[src/rtl/vga_demo_pkg.sv]
// ============================================================================
// Module      : vga_demo_pkg
// Description : Shared state encodings and LFSR constants for the VGA demo
//               sequencer family.
// Revision    : 1.0 - initial release
// ============================================================================
`default_nettype none

package vga_demo_pkg;

  localparam int unsigned SEQ_STATE_W = 3;

  localparam logic [SEQ_STATE_W-1:0] S_TP     = 3'd0;
  localparam logic [SEQ_STATE_W-1:0] S_DEMO_A = 3'd1;
  localparam logic [SEQ_STATE_W-1:0] S_GAP_A  = 3'd2;
  localparam logic [SEQ_STATE_W-1:0] S_DEMO_B = 3'd3;
  localparam logic [SEQ_STATE_W-1:0] S_GAP_B  = 3'd4;

  // Galois taps for x^32 + x^22 + x^2 + x + 1, right-shifting form
  localparam logic [31:0] LFSR_MASK         = 32'h8020_0003;
  localparam logic [31:0] LFSR_SEED_DEFAULT = 32'hACE1_2468;

endpackage

`default_nettype wire

[src/rtl/vga_lfsr32.sv]
// ============================================================================
// Module      : vga_lfsr32
// Description : 32-bit Galois LFSR stepping every clock, with a zero-lock
//               guard that reloads the seed if the all-zero state appears.
// Revision    : 1.0 - initial release
// ============================================================================
`default_nettype none

module vga_lfsr32
  import vga_demo_pkg::*;
(
  input  logic        clk_dot,
  input  logic        reset_n,
  input  logic [31:0] seed,
  output logic [31:0] q
);

  logic [31:0] r_q;
  logic [31:0] w_q_next;

  always_comb begin
    w_q_next = {1'b0, r_q[31:1]} ^ (r_q[0] ? LFSR_MASK : 32'h0);
    if (r_q == 32'h0) begin
      w_q_next = seed;
    end
  end

  always_ff @(posedge clk_dot) begin
    if (!reset_n) begin
      r_q <= seed;
    end else begin
      r_q <= w_q_next;
    end
  end

  assign q = r_q;

endmodule

`default_nettype wire

[src/rtl/vga_demo_seq.sv]
// ============================================================================
// Module      : vga_demo_seq
// Description : Frame-synchronous sequencer: test pattern -> demo A -> gap ->
//               demo B -> gap, driving mode/colour-depth/seed of the pixel
//               core. Optional macro VGA_DEMO_SEQ_COLOR_CYCLE_EN makes
//               color_3b toggle on every GAP_B -> TP wrap.
// Revision    : 1.0 - initial release
// ============================================================================
`default_nettype none

module vga_demo_seq
  import vga_demo_pkg::*;
#(
  parameter int unsigned DWELL_FRAMES = 600,
  parameter int unsigned GAP_FRAMES   = 1,
  parameter logic [31:0] LFSR_SEED    = LFSR_SEED_DEFAULT
) (
  input  logic                   clk_dot,
  input  logic                   reset_n,
  input  logic                   vid_new_frame,
  input  logic                   auto_en,
  input  logic                   next_req,
  input  logic                   color_3b_req,
  output logic                   mode_bit,
  output logic                   color_3b,
  output logic [31:0]            random_num,
  output logic [SEQ_STATE_W-1:0] seq_state,
  output logic                   demo_b_sel
);

  // Zero-length dwell/gap parameters behave as one frame
  localparam logic [15:0] c_dwell_last = (DWELL_FRAMES == 0) ? 16'd0 : 16'(DWELL_FRAMES - 1);
  localparam logic [15:0] c_gap_last   = (GAP_FRAMES == 0)   ? 16'd0 : 16'(GAP_FRAMES - 1);

  logic [SEQ_STATE_W-1:0] r_state;
  logic [SEQ_STATE_W-1:0] w_state_next;
  logic [15:0]            r_dwell_cnt;
  logic [15:0]            w_cnt_next;
  logic                   r_next_pend;
  logic                   w_pend_next;
  logic                   r_mode_bit;
  logic                   w_mode_next;
  logic                   r_color_3b;
  logic                   w_color_next;
  logic                   w_is_dwell;
  logic                   w_advance;

  // State register and frame counters
  always_ff @(posedge clk_dot) begin
    if (!reset_n) begin
      r_state     <= S_TP;
      r_dwell_cnt <= 16'd0;
      r_next_pend <= 1'b0;
      r_mode_bit  <= 1'b0;
      r_color_3b  <= 1'b0;
    end else begin
      r_state     <= w_state_next;
      r_dwell_cnt <= w_cnt_next;
      r_next_pend <= w_pend_next;
      r_mode_bit  <= w_mode_next;
      r_color_3b  <= w_color_next;
    end
  end

  // Next-state logic; nothing moves except on a frame pulse
  always_comb begin
    w_is_dwell = (r_state == S_TP) || (r_state == S_DEMO_A) || (r_state == S_DEMO_B);
    w_advance  = 1'b0;
    if (vid_new_frame) begin
      if (w_is_dwell) begin
        w_advance = (auto_en && (r_dwell_cnt == c_dwell_last)) || r_next_pend || next_req;
      end else begin
        w_advance = (r_dwell_cnt == c_gap_last);
      end
    end

    w_state_next = r_state;
    if (w_advance) begin
      case (r_state)
        S_TP:     w_state_next = S_DEMO_A;
        S_DEMO_A: w_state_next = S_GAP_A;
        S_GAP_A:  w_state_next = S_DEMO_B;
        S_DEMO_B: w_state_next = S_GAP_B;
        default:  w_state_next = S_TP;
      endcase
    end

    w_cnt_next = r_dwell_cnt;
    if (w_advance) begin
      w_cnt_next = 16'd0;
    end else if (vid_new_frame && (r_dwell_cnt != 16'hFFFF)) begin
      w_cnt_next = r_dwell_cnt + 16'd1;
    end

    // A gap's advance also swallows any request made during the gap
    w_pend_next = w_advance ? 1'b0 : (r_next_pend | next_req);
  end

  // Output logic; mode_bit lags the state by one registered clock
  always_comb begin
    w_mode_next = (r_state == S_DEMO_A) || (r_state == S_DEMO_B);
`ifdef VGA_DEMO_SEQ_COLOR_CYCLE_EN
    w_color_next = (w_advance && (r_state == S_GAP_B)) ? ~r_color_3b : r_color_3b;
`else
    w_color_next = vid_new_frame ? color_3b_req : r_color_3b;
`endif
  end

`ifdef VGA_DEMO_SEQ_COLOR_CYCLE_EN
  logic w_unused_color_req;
  assign w_unused_color_req = color_3b_req;
`endif

  vga_lfsr32 u_lfsr (
    .clk_dot (clk_dot),
    .reset_n (reset_n),
    .seed    (LFSR_SEED),
    .q       (random_num)
  );

  assign mode_bit   = r_mode_bit;
  assign color_3b   = r_color_3b;
  assign seq_state  = r_state;
  assign demo_b_sel = (r_state == S_DEMO_B);

endmodule

`default_nettype wire

[config.mk]
export PLATFORM = asap7
export DESIGN_NAME = vga_demo_seq
export DESIGN_NICKNAME = d
export VERILOG_FILES = /design/src/rtl/vga_demo_pkg.sv /design/src/rtl/vga_lfsr32.sv /design/src/rtl/vga_demo_seq.sv
export SDC_FILE = /design/constraint.sdc
export NUM_CORES = 1
export LEC_CHECK = 0
export BUFFER_PORTS_ARGS = -buffer_cell BUFx2_ASAP7_75t_R
export CAP_MARGIN = 20
export CORE_MARGIN = 1
export CORE_UTILIZATION = 60
export CORNER = BC
export CTS_CLUSTER_DIAMETER = 30
export DETAILED_ROUTE_END_ITERATION = 8
export GPL_TIMING_DRIVEN = 0
export PLACE_DENSITY = 0.85
export SLEW_MARGIN = 20
export SYNTH_ARGS = -nofsm -noshare
export SYNTH_HDL_FRONTEND = slang
export SYNTH_SLANG_ARGS = --single-unit
[constraint.sdc]
# times in ps, capacitances in fF
create_clock -name clk_dot -period 494 [get_ports clk_dot]
set_input_delay 49.4 -clock clk_dot [delete_from_list [all_inputs] [get_ports clk_dot]]
set_output_delay 49.4 -clock clk_dot [all_outputs]
set_load 2 [all_outputs]
==> implementation parameters, run 1 <==
Parameter                              Value

Clock network
  Clk sinks    54
  Post CTS Setup Buffer Count    0
  Source-to-sink clock delay at the later pin of the worst-skew pair    43 ps
  Clock tree buffer depth    2
  CTS root buffer    BUFx2_ASAP7_75t_R
  Total of cells resized after clock tree synthesis    0
  Number of buffers added by the clock tree synthesis step    5
  Number of levels the H-tree was split into    2
  Clock transition at the register clock pins on the worst setup and hold paths after CTS    ~35 ps
  Hold Buf Count CTS    0
  Clock tree from TritonCTS    built

STA
  Final-layout setup total negative slack    0 ps
  FMAX    approximately 4400 MHz
  Max Slew Vio Count    0
  Unrepaired setup endpoints after global routing    false
  Setup violation total in the final timing report    0
  Final Hold Fails    0
  Slew at the pin with the worst max-slew slack    49.65 ps
  Relative slew slack    0.8448
  Largest clock skew in the final design    approximately 4.9 ps
  Fin crit share    0.4646
  Min Tclk post-route    around 230 ps

Power
  Cell Int Power    0.0002598 W
  Fraction of power consumed by the clock network    0.273
  Power per standard cell area    roughly 9000 nW/um2
  Switching portion of total power    0.2755
  Switching power    ~0.0001 W
  Combinational group share of total power    0.207
  Largest voltage drop on the vdd net    2409 uV
  Part of the power in registers    0.520
  Total power after layout    between 0.0003 and 0.0004 W
  Leakage power    between 20 and 25 nW

Global routing
  Global-route congestion overflow total    0
  Routing usage on M4    0.02729
  Number of global-route vias before repair    slightly above 2k
  Largest net degree at the start of global routing    17
  Global Route M3 Usage    0.1558
  Wire length of the first global-routing pass    slightly below 900 um
  Layer with the highest usage after global routing    M3
  Overall Global Routing Usage    0.07638
  M2 demand-to-capacity share in global routing    0.1519

Synth
  Area fraction of the dominant cell type after synthesis    0.4733
  Adder and majority gate portion of the synthesized area    0
  Simple-gate share of the synthesized area    0.3006
  Post-synth design cell area    about 33 um2
  Proportion of register bits with asynchronous set or reset after synthesis    0
  Most frequent cell after synthesis    DFFHQNx1_ASAP7_75t_R
  Most used flip-flop cell after synthesis    DFFHQNx1_ASAP7_75t_R
  Area fraction in compound gates after synthesis    0.07230
  Synthesized netlist cell count    between 200 and 300
  Mean area per synthesized cell    0.1300 um2
  Share of the yosys chip area belonging to registers    0.4733
  Synth warn    1
  Post-synthesis net count    between 200 and 300
  Parity-gate share of the synthesized area counting xor and xnor cells    0.05302
  Leading area contributor after synthesis    DFFHQNx1_ASAP7_75t_R
  Commonest cells in the netlist    DFFHQNx1_ASAP7_75t_R, INVx1_ASAP7_75t_R, AND3x1_ASAP7_75t_R
  Largest family of logic cells by synthesized area    simple AND/OR/NAND/NOR gates
  Unique cell type count in the Yosys netlist    24
  Number of synthesized register bits    54
  Cell types occupying the most area after synthesis    DFFHQNx1_ASAP7_75t_R, AND3x1_ASAP7_75t_R, INVx1_ASAP7_75t_R, NAND2x1_ASAP7_75t_R, AND4x1_ASAP7_75t_R

Routing
  Final antenna-violating net count    0
  Via count of the routed design    ~2.2k
  Via/cell ratio    6.139
  DRC errors left    0
  Post-DR wirelength/cell    between 1 and 1.5 um
  Number of design-rule violations left by the first detailed-router iteration    30
  Pre-antenna DRT Iters    2
  Aggregate routed wire length    approximately 540 um

Die
  Count of pins on the block boundary    44
  Floorplan row count    27
  Chip height    roughly 9.4 um
  Chip Width    9.446 um
  Die Footprint    between 80 and 90 um2
  Initial core utilization    0.6169
  Core region area    approximately 54 um2

Setup path
  Critical Path AT    274 ps
  Worst-path maximum fanout    10
  Required time of the worst setup path    between 500 and 600 ps
  Critical path type    flip-flop to flip-flop
  Startpoint type of the worst setup path    flip-flop
  R2R depth    7
  Most prevalent standard cell on the critical path    BUFx6f_ASAP7_75t_R
  Cell chain of the critical path    OR3x1 -> OR5x1 -> AO32x1 -> BUFx6f -> OA21x2 -> BUFx6f -> AND2x2
  Kind of end point of the critical path    flip-flop
  Critical-path top delay cell    DFFHQNx1_ASAP7_75t_R
  Longest individual stage delay on the worst path    around 55 ps

Worst hold path
  Min-Delay Path Class    input pin to flip-flop
  Min-Delay Path Depth    2

Cells and area
  Utilization of the core after routing    0.7191
  Area occupied by multi-input gates    14.17 um2
  Area growth from synthesis to layout    16.56%
  Fillers    about 300
  Final #Nets    310
  Post-route cell area    just under 40 um2
  # diodes    0
  Seq. cell area    15.75 um2
  Share of cells above drive strength 1    0.3344

Outcome
  Run status    finished clean

Place
  Number of buffers added on ports    roughly 40
  GPL Wtd Cong    about 0.5
  Detailed placement HPWL    around 410 um
  Post-place instance area    roughly 38 um2

Flow run
  Total of max-cap violations    0
==> critical path: cells and delay by family, from the launching register on <==
kind / cells / cell delay [ps]
flip-flops: 1 / 55
AO/OA/AOI/OAI: 2 / 52
buffers and inverters: 2 / 35
AND/OR/NAND/NOR: 3 / 85
==> final cells by class <==
class,count,share of cell area
Sequential cell,54,0.4060
Multi-Input combinational cell,139,0.3654
Timing Repair Buffer,41,0.07707
Inverter,50,0.05639
Tap cell,54,0.04060
Buffer,13,0.03008
Clock buffer,7,0.02256
Clock inverter,1,0.001880
==> per-layer routing <==
| metal | routed length (um) | up-vias |
|---|---|---|
| M1 | - | 919 |
| M2 | 206 | 1162 |
| M3 | 260 | 97 |
| M4 | 42 | 26 |
| M5 | 28 | 0 |
| M6 | 0 | 0 |
| M7 | 0 | - |
==> state kept, by name (all words and copies together), names as in the netlist <==
register and count:
color_3b 1, mode_bit 1, r_dwell_cnt 16, r_next_pend 1, seq_state 3, u_lfsr.q 32
==> cells in the final DEF, fill, tap and decap left out, types with 7 or more instances in the layout <==
cell	count
AND2x2_ASAP7_75t_R	14
AND4x1_ASAP7_75t_R	16
XNOR2x2_ASAP7_75t_R	7
OA21x2_ASAP7_75t_R	7
DFFHQNx1_ASAP7_75t_R	54
BUFx2_ASAP7_75t_R	57
INVx1_ASAP7_75t_R	50
NAND2x1_ASAP7_75t_R	24
AND3x1_ASAP7_75t_R	31
==> metrics by stage <==
stage	hold WS (ps)	std cells	setup WS (ps)
floorplan	35.01	256	276.6
global placement	36.27	351	269.3
detailed placement	36.46	351	268.3
CTS	22.97	359	266.4
global route	20.91	359	261.3
finish	23.99	359	264.5
==> power by group through the flow <==
stage	combinational, W	clock [W]	sequential, W
6_report	0.0000741	0.0000980	0.000186
5_1_grt	0.0000771	0.000103	0.000187
4_1_cts	0.0000744	0.0000986	0.000186
3_5_place_dp	0.0000741	0	0.000192
3_3_place_gp	0.0000732	0	0.000192
2_1_floorplan	0.0000576	0	0.000191
==> kinds of logic (layout without fill, tap and decap cells) <==
group           Yosys count  in the layout
compound gates           21             21
xor+xnor                 11             11
buf+inv                  63            112
flops                    54             54
simple gates            107            107
==> final timing paths <==
kind,startpoint,endpoint,slack (ps)
max,r_dwell_cnt[1]$_SDFFE_PP0P_,r_dwell_cnt[9]$_SDFFE_PP0P_,264
min,color_3b_req,color_3b$_SDFFE_PN0P_,24
max reg2reg,r_dwell_cnt[1]$_SDFFE_PP0P_,r_dwell_cnt[9]$_SDFFE_PP0P_,264
min reg2reg,u_lfsr.q[30]$_SDFF_PP0_,u_lfsr.q[29]$_SDFF_PP1_,34
Power figures use the tool's default switching activity.
==> inputs of run 2 (changes only) <==
--- a/config.mk
+++ b/config.mk
@@ -8,12 +8,12 @@
 export BUFFER_PORTS_ARGS = -buffer_cell BUFx2_ASAP7_75t_R
 export CAP_MARGIN = 20
 export CORE_MARGIN = 1
-export CORE_UTILIZATION = 60
+export CORE_UTILIZATION = 51
 export CORNER = BC
 export CTS_CLUSTER_DIAMETER = 30
 export DETAILED_ROUTE_END_ITERATION = 8
 export GPL_TIMING_DRIVEN = 0
-export PLACE_DENSITY = 0.85
+export PLACE_DENSITY = 0.78
 export SLEW_MARGIN = 20
 export SYNTH_ARGS = -nofsm -noshare
 export SYNTH_HDL_FRONTEND = slang
==> constraint.sdc (replaced) <==
# times in ps, capacitances in fF
create_clock -name clk_dot -period 210 [get_ports clk_dot]
set_input_delay 21 -clock clk_dot [delete_from_list [all_inputs] [get_ports clk_dot]]
set_output_delay 21 -clock clk_dot [all_outputs]
set_load 2 [all_outputs]
==> implementation parameters, run 2 (synthesized netlist as in run 1, its figures left out) <==
Parameter                              Value

Cells and area
  Leading cell type in the layout, fill and taps excluded    BUFx2_ASAP7_75t_R
  # diodes    0 (unchanged)
  Number of standard cells in the layout, taps in and fillers out    379 (+5.6%)
  Share of cells above drive strength 1    0.3832 (+0.04875)
  Area growth from synthesis to layout    22.39%
  Final #Nets    327 (+5.5%)
  Area occupied by multi-input gates    14.17 um2 (unchanged)
  Utilization of the core after routing    0.6464 (-0.07274)
  Most frequent cells in the layout    BUFx2_ASAP7_75t_R, INVx1_ASAP7_75t_R, DFFHQNx1_ASAP7_75t_R
  Max FFs per register    32 (unchanged)
  Fillers    382 (+26%)
  Seq. cell area    15.82 um2 (+0.46%)
  Post-route cell area    40.72 um2 (+5.0%)

Place
  GPL Wtd Cong    0.5171 (+1.9%)
  Pre-CTS setup slack    -14.36 ps (-282.6 ps)
  Post-place instance area    37.95 um2 (+0.31%)
  Detailed placement HPWL    426.4 um (+3.2%)
  Number of cells after detailed placement    355 (+1.1%)
  Number of buffers added on ports    41 (unchanged)

Die
  Count of pins on the block boundary    44 (unchanged)
  Core region area    63.00 um2 (+17%)
  Chip Width    10.08 um (+6.7%)
  Die Footprint    101.5 um2 (+14%)
  Initial core utilization    0.5281 (-0.08881)
  Chip height    10.08 um (+6.7%)
  Floorplan row count    29 (+7.4%)

Setup path
  Worst-path maximum fanout    5 (-5)
  RR Endpoint    r_dwell_cnt[13]$_SDFFE_PP0P_
  Kind of end point of the critical path    flip-flop
  Flop2flop setup slack    -0.4 ps (-265 ps)
  Worst flop-to-flop path startpoint    r_dwell_cnt[3]$_SDFFE_PP0P_
  Critical Path AT    246 ps (-28 ps)
  R2R depth    5 (-2)
  Startpoint type of the worst setup path    flip-flop
  Required time of the worst setup path    246 ps (-293 ps)
  Critical path type    flip-flop to flip-flop

Clock network
  CTS root buffer    BUFx2_ASAP7_75t_R
  Clk sinks    54 (unchanged)
  Source-to-sink clock delay at the later pin of the worst-skew pair    43 ps (about the same)
  Number of buffers added by the clock tree synthesis step    5 (unchanged)
  Clock transition at the register clock pins on the worst setup and hold paths after CTS    35 ps (about the same)
  Clock tree buffer depth    2 (unchanged)
  Number of levels the H-tree was split into    2 (unchanged)
  Clock tree from TritonCTS    built

STA
  Setup violation total in the final timing report    1 (+1)
  Relative slew slack    0.8479 (+0.003047)
  Final Hold Fails    0 (unchanged)
  Final-layout setup total negative slack    -0.4306 ps (-0.4306 ps)
  Post-route setup slack    -0.4306 ps (-264.9 ps)
  Unrepaired setup endpoints after global routing    true
  Fin crit share    1.002 (+0.5374)
  Min Tclk post-route    210.4 ps (-19.09 ps)
  Largest clock skew in the final design    4.308 ps (-0.5816 ps)
  Max Slew Vio Count    0 (unchanged)
  Slew at the pin with the worst max-slew slack    48.68 ps (-0.9751 ps)
  FMAX    4752 MHz (+9.1%)

Global routing
  Number of global-route vias before repair    2214 (+7.3%)
  Global-route congestion overflow total    0 (unchanged)
  Wire length of the first global-routing pass    954 um (+10%)
  Overall Global Routing Usage    0.07259 (-0.003787)
  Largest net degree at the start of global routing    17 (unchanged)

Routing
  Final antenna-violating net count    0 (unchanged)
  Pre-antenna DRT Iters    3 (+1)
  Via/cell ratio    6.042 (-1.6%)
  Via count of the routed design    2290 (+3.9%)
  DRC errors left    0 (unchanged)
  Post-DR wirelength/cell    1.536 um (+2.5%)
  Aggregate routed wire length    582 um (+8.2%)
  Number of design-rule violations left by the first detailed-router iteration    40 (+33%)

Worst hold path
  Destination of the worst hold path    r_next_pend$_SDFF_PP0_
  Min-Delay Path Depth    4 (+2)
  Launch instance of the worst min-delay path    next_req
  Min-Delay Path Class    input pin to flip-flop

Outcome
  Run status    finished, violations left
  Violated checks    setup timing

Power
  Part of the power in registers    0.484 (-0.036)
  Switching power    0.0002311 W (+130%)
  Combinational group share of total power    0.203 (-0.004)
  Cell Int Power    0.0006731 W (+160%)
  Power per standard cell area    22210 nW/um2 (+140%)
  Fraction of power consumed by the clock network    0.313 (+0.040)
  Leakage power    26.96 nW (+11%)
  Largest voltage drop on the vdd net    5779 uV (+140%)
  Switching portion of total power    0.2556 (-0.01992)

Flow run
  Total of max-cap violations    0 (unchanged)
run 2: changes by cell type in the layout (fill, tap and decap cells not counted), sizes merged:
cell  change
INV       -1
BUF      +17
run 2: worst max-delay path by stage:
stage,start,to,cells after the start
2_1_floorplan,r_dwell_cnt[3]$_SDFFE_PP0P_,r_dwell_cnt[13]$_SDFFE_PP0P_,5
3_3_place_gp,r_dwell_cnt[3]$_SDFFE_PP0P_,r_dwell_cnt[13]$_SDFFE_PP0P_,5
3_5_place_dp,r_dwell_cnt[3]$_SDFFE_PP0P_,r_dwell_cnt[13]$_SDFFE_PP0P_,5
4_1_cts,r_dwell_cnt[4]$_SDFFE_PP0P_,r_dwell_cnt[13]$_SDFFE_PP0P_,5
5_1_grt,r_dwell_cnt[3]$_SDFFE_PP0P_,r_dwell_cnt[13]$_SDFFE_PP0P_,5
6_report,r_dwell_cnt[3]$_SDFFE_PP0P_,r_dwell_cnt[13]$_SDFFE_PP0P_,5
run 2: stage by stage:
stage | hold WS, ps | power, W
finish | 4.001 | 0.0009043
global route | 4.110 | 0.0009265
CTS | 3.276 | 0.0009107
detailed placement | 36.48 | 0.0006266
global placement | 36.09 | 0.0006248
floorplan | 32.08 | 0.0005856
run 2: timing repair:
item | CTS | global route
resized for setup | 6 | 1
gates cloned | 1 | 0
hold endpoints to repair | 3 | 0
setup buffers | 10 | 5
hold buffers | 2 | 0
setup endpoints to repair | 12 | 13
pin swaps | 6 | 7
run 2: power groups by stage:
stage                     sequential (W)  combinational [W]  clock, W
after floorplan                 0.000450           0.000135         0
after global placement          0.000452           0.000173         0
after detailed placement        0.000452           0.000174         0
after CTS                       0.000438           0.000187  0.000286
after global routing            0.000440           0.000192  0.000295
final                           0.000438           0.000183  0.000283
run 2: cell type report:
type                            instances  area share
Buffer                                 12     0.02506
Clock buffer                            7     0.03043
Inverter                               50     0.05371
Multi-Input combinational cell        139      0.3480
Sequential cell                        54      0.3885
Tap cell                               58     0.04153
Timing Repair Buffer                   59      0.1128
run 2: worst max-delay path, stage by stage, from the launching register on:
cell	delay, ps
DFFHQNx2_ASAP7_75t_R	48
OR5x1_ASAP7_75t_R	38
OR5x1_ASAP7_75t_R	45
OR4x1_ASAP7_75t_R	33
XOR2x2_ASAP7_75t_R	26
AND2x2_ASAP7_75t_R	14
run 2: per-layer routing:
metal	global-route usage	wire length, um	vias to the layer above
M7	0	0	-
M6	0	0	0
M5	0.01986	16	0
M4	0.02595	48	25
M3	0.1473	286	99
M2	0.1596	230	1214
M1	-	-	952
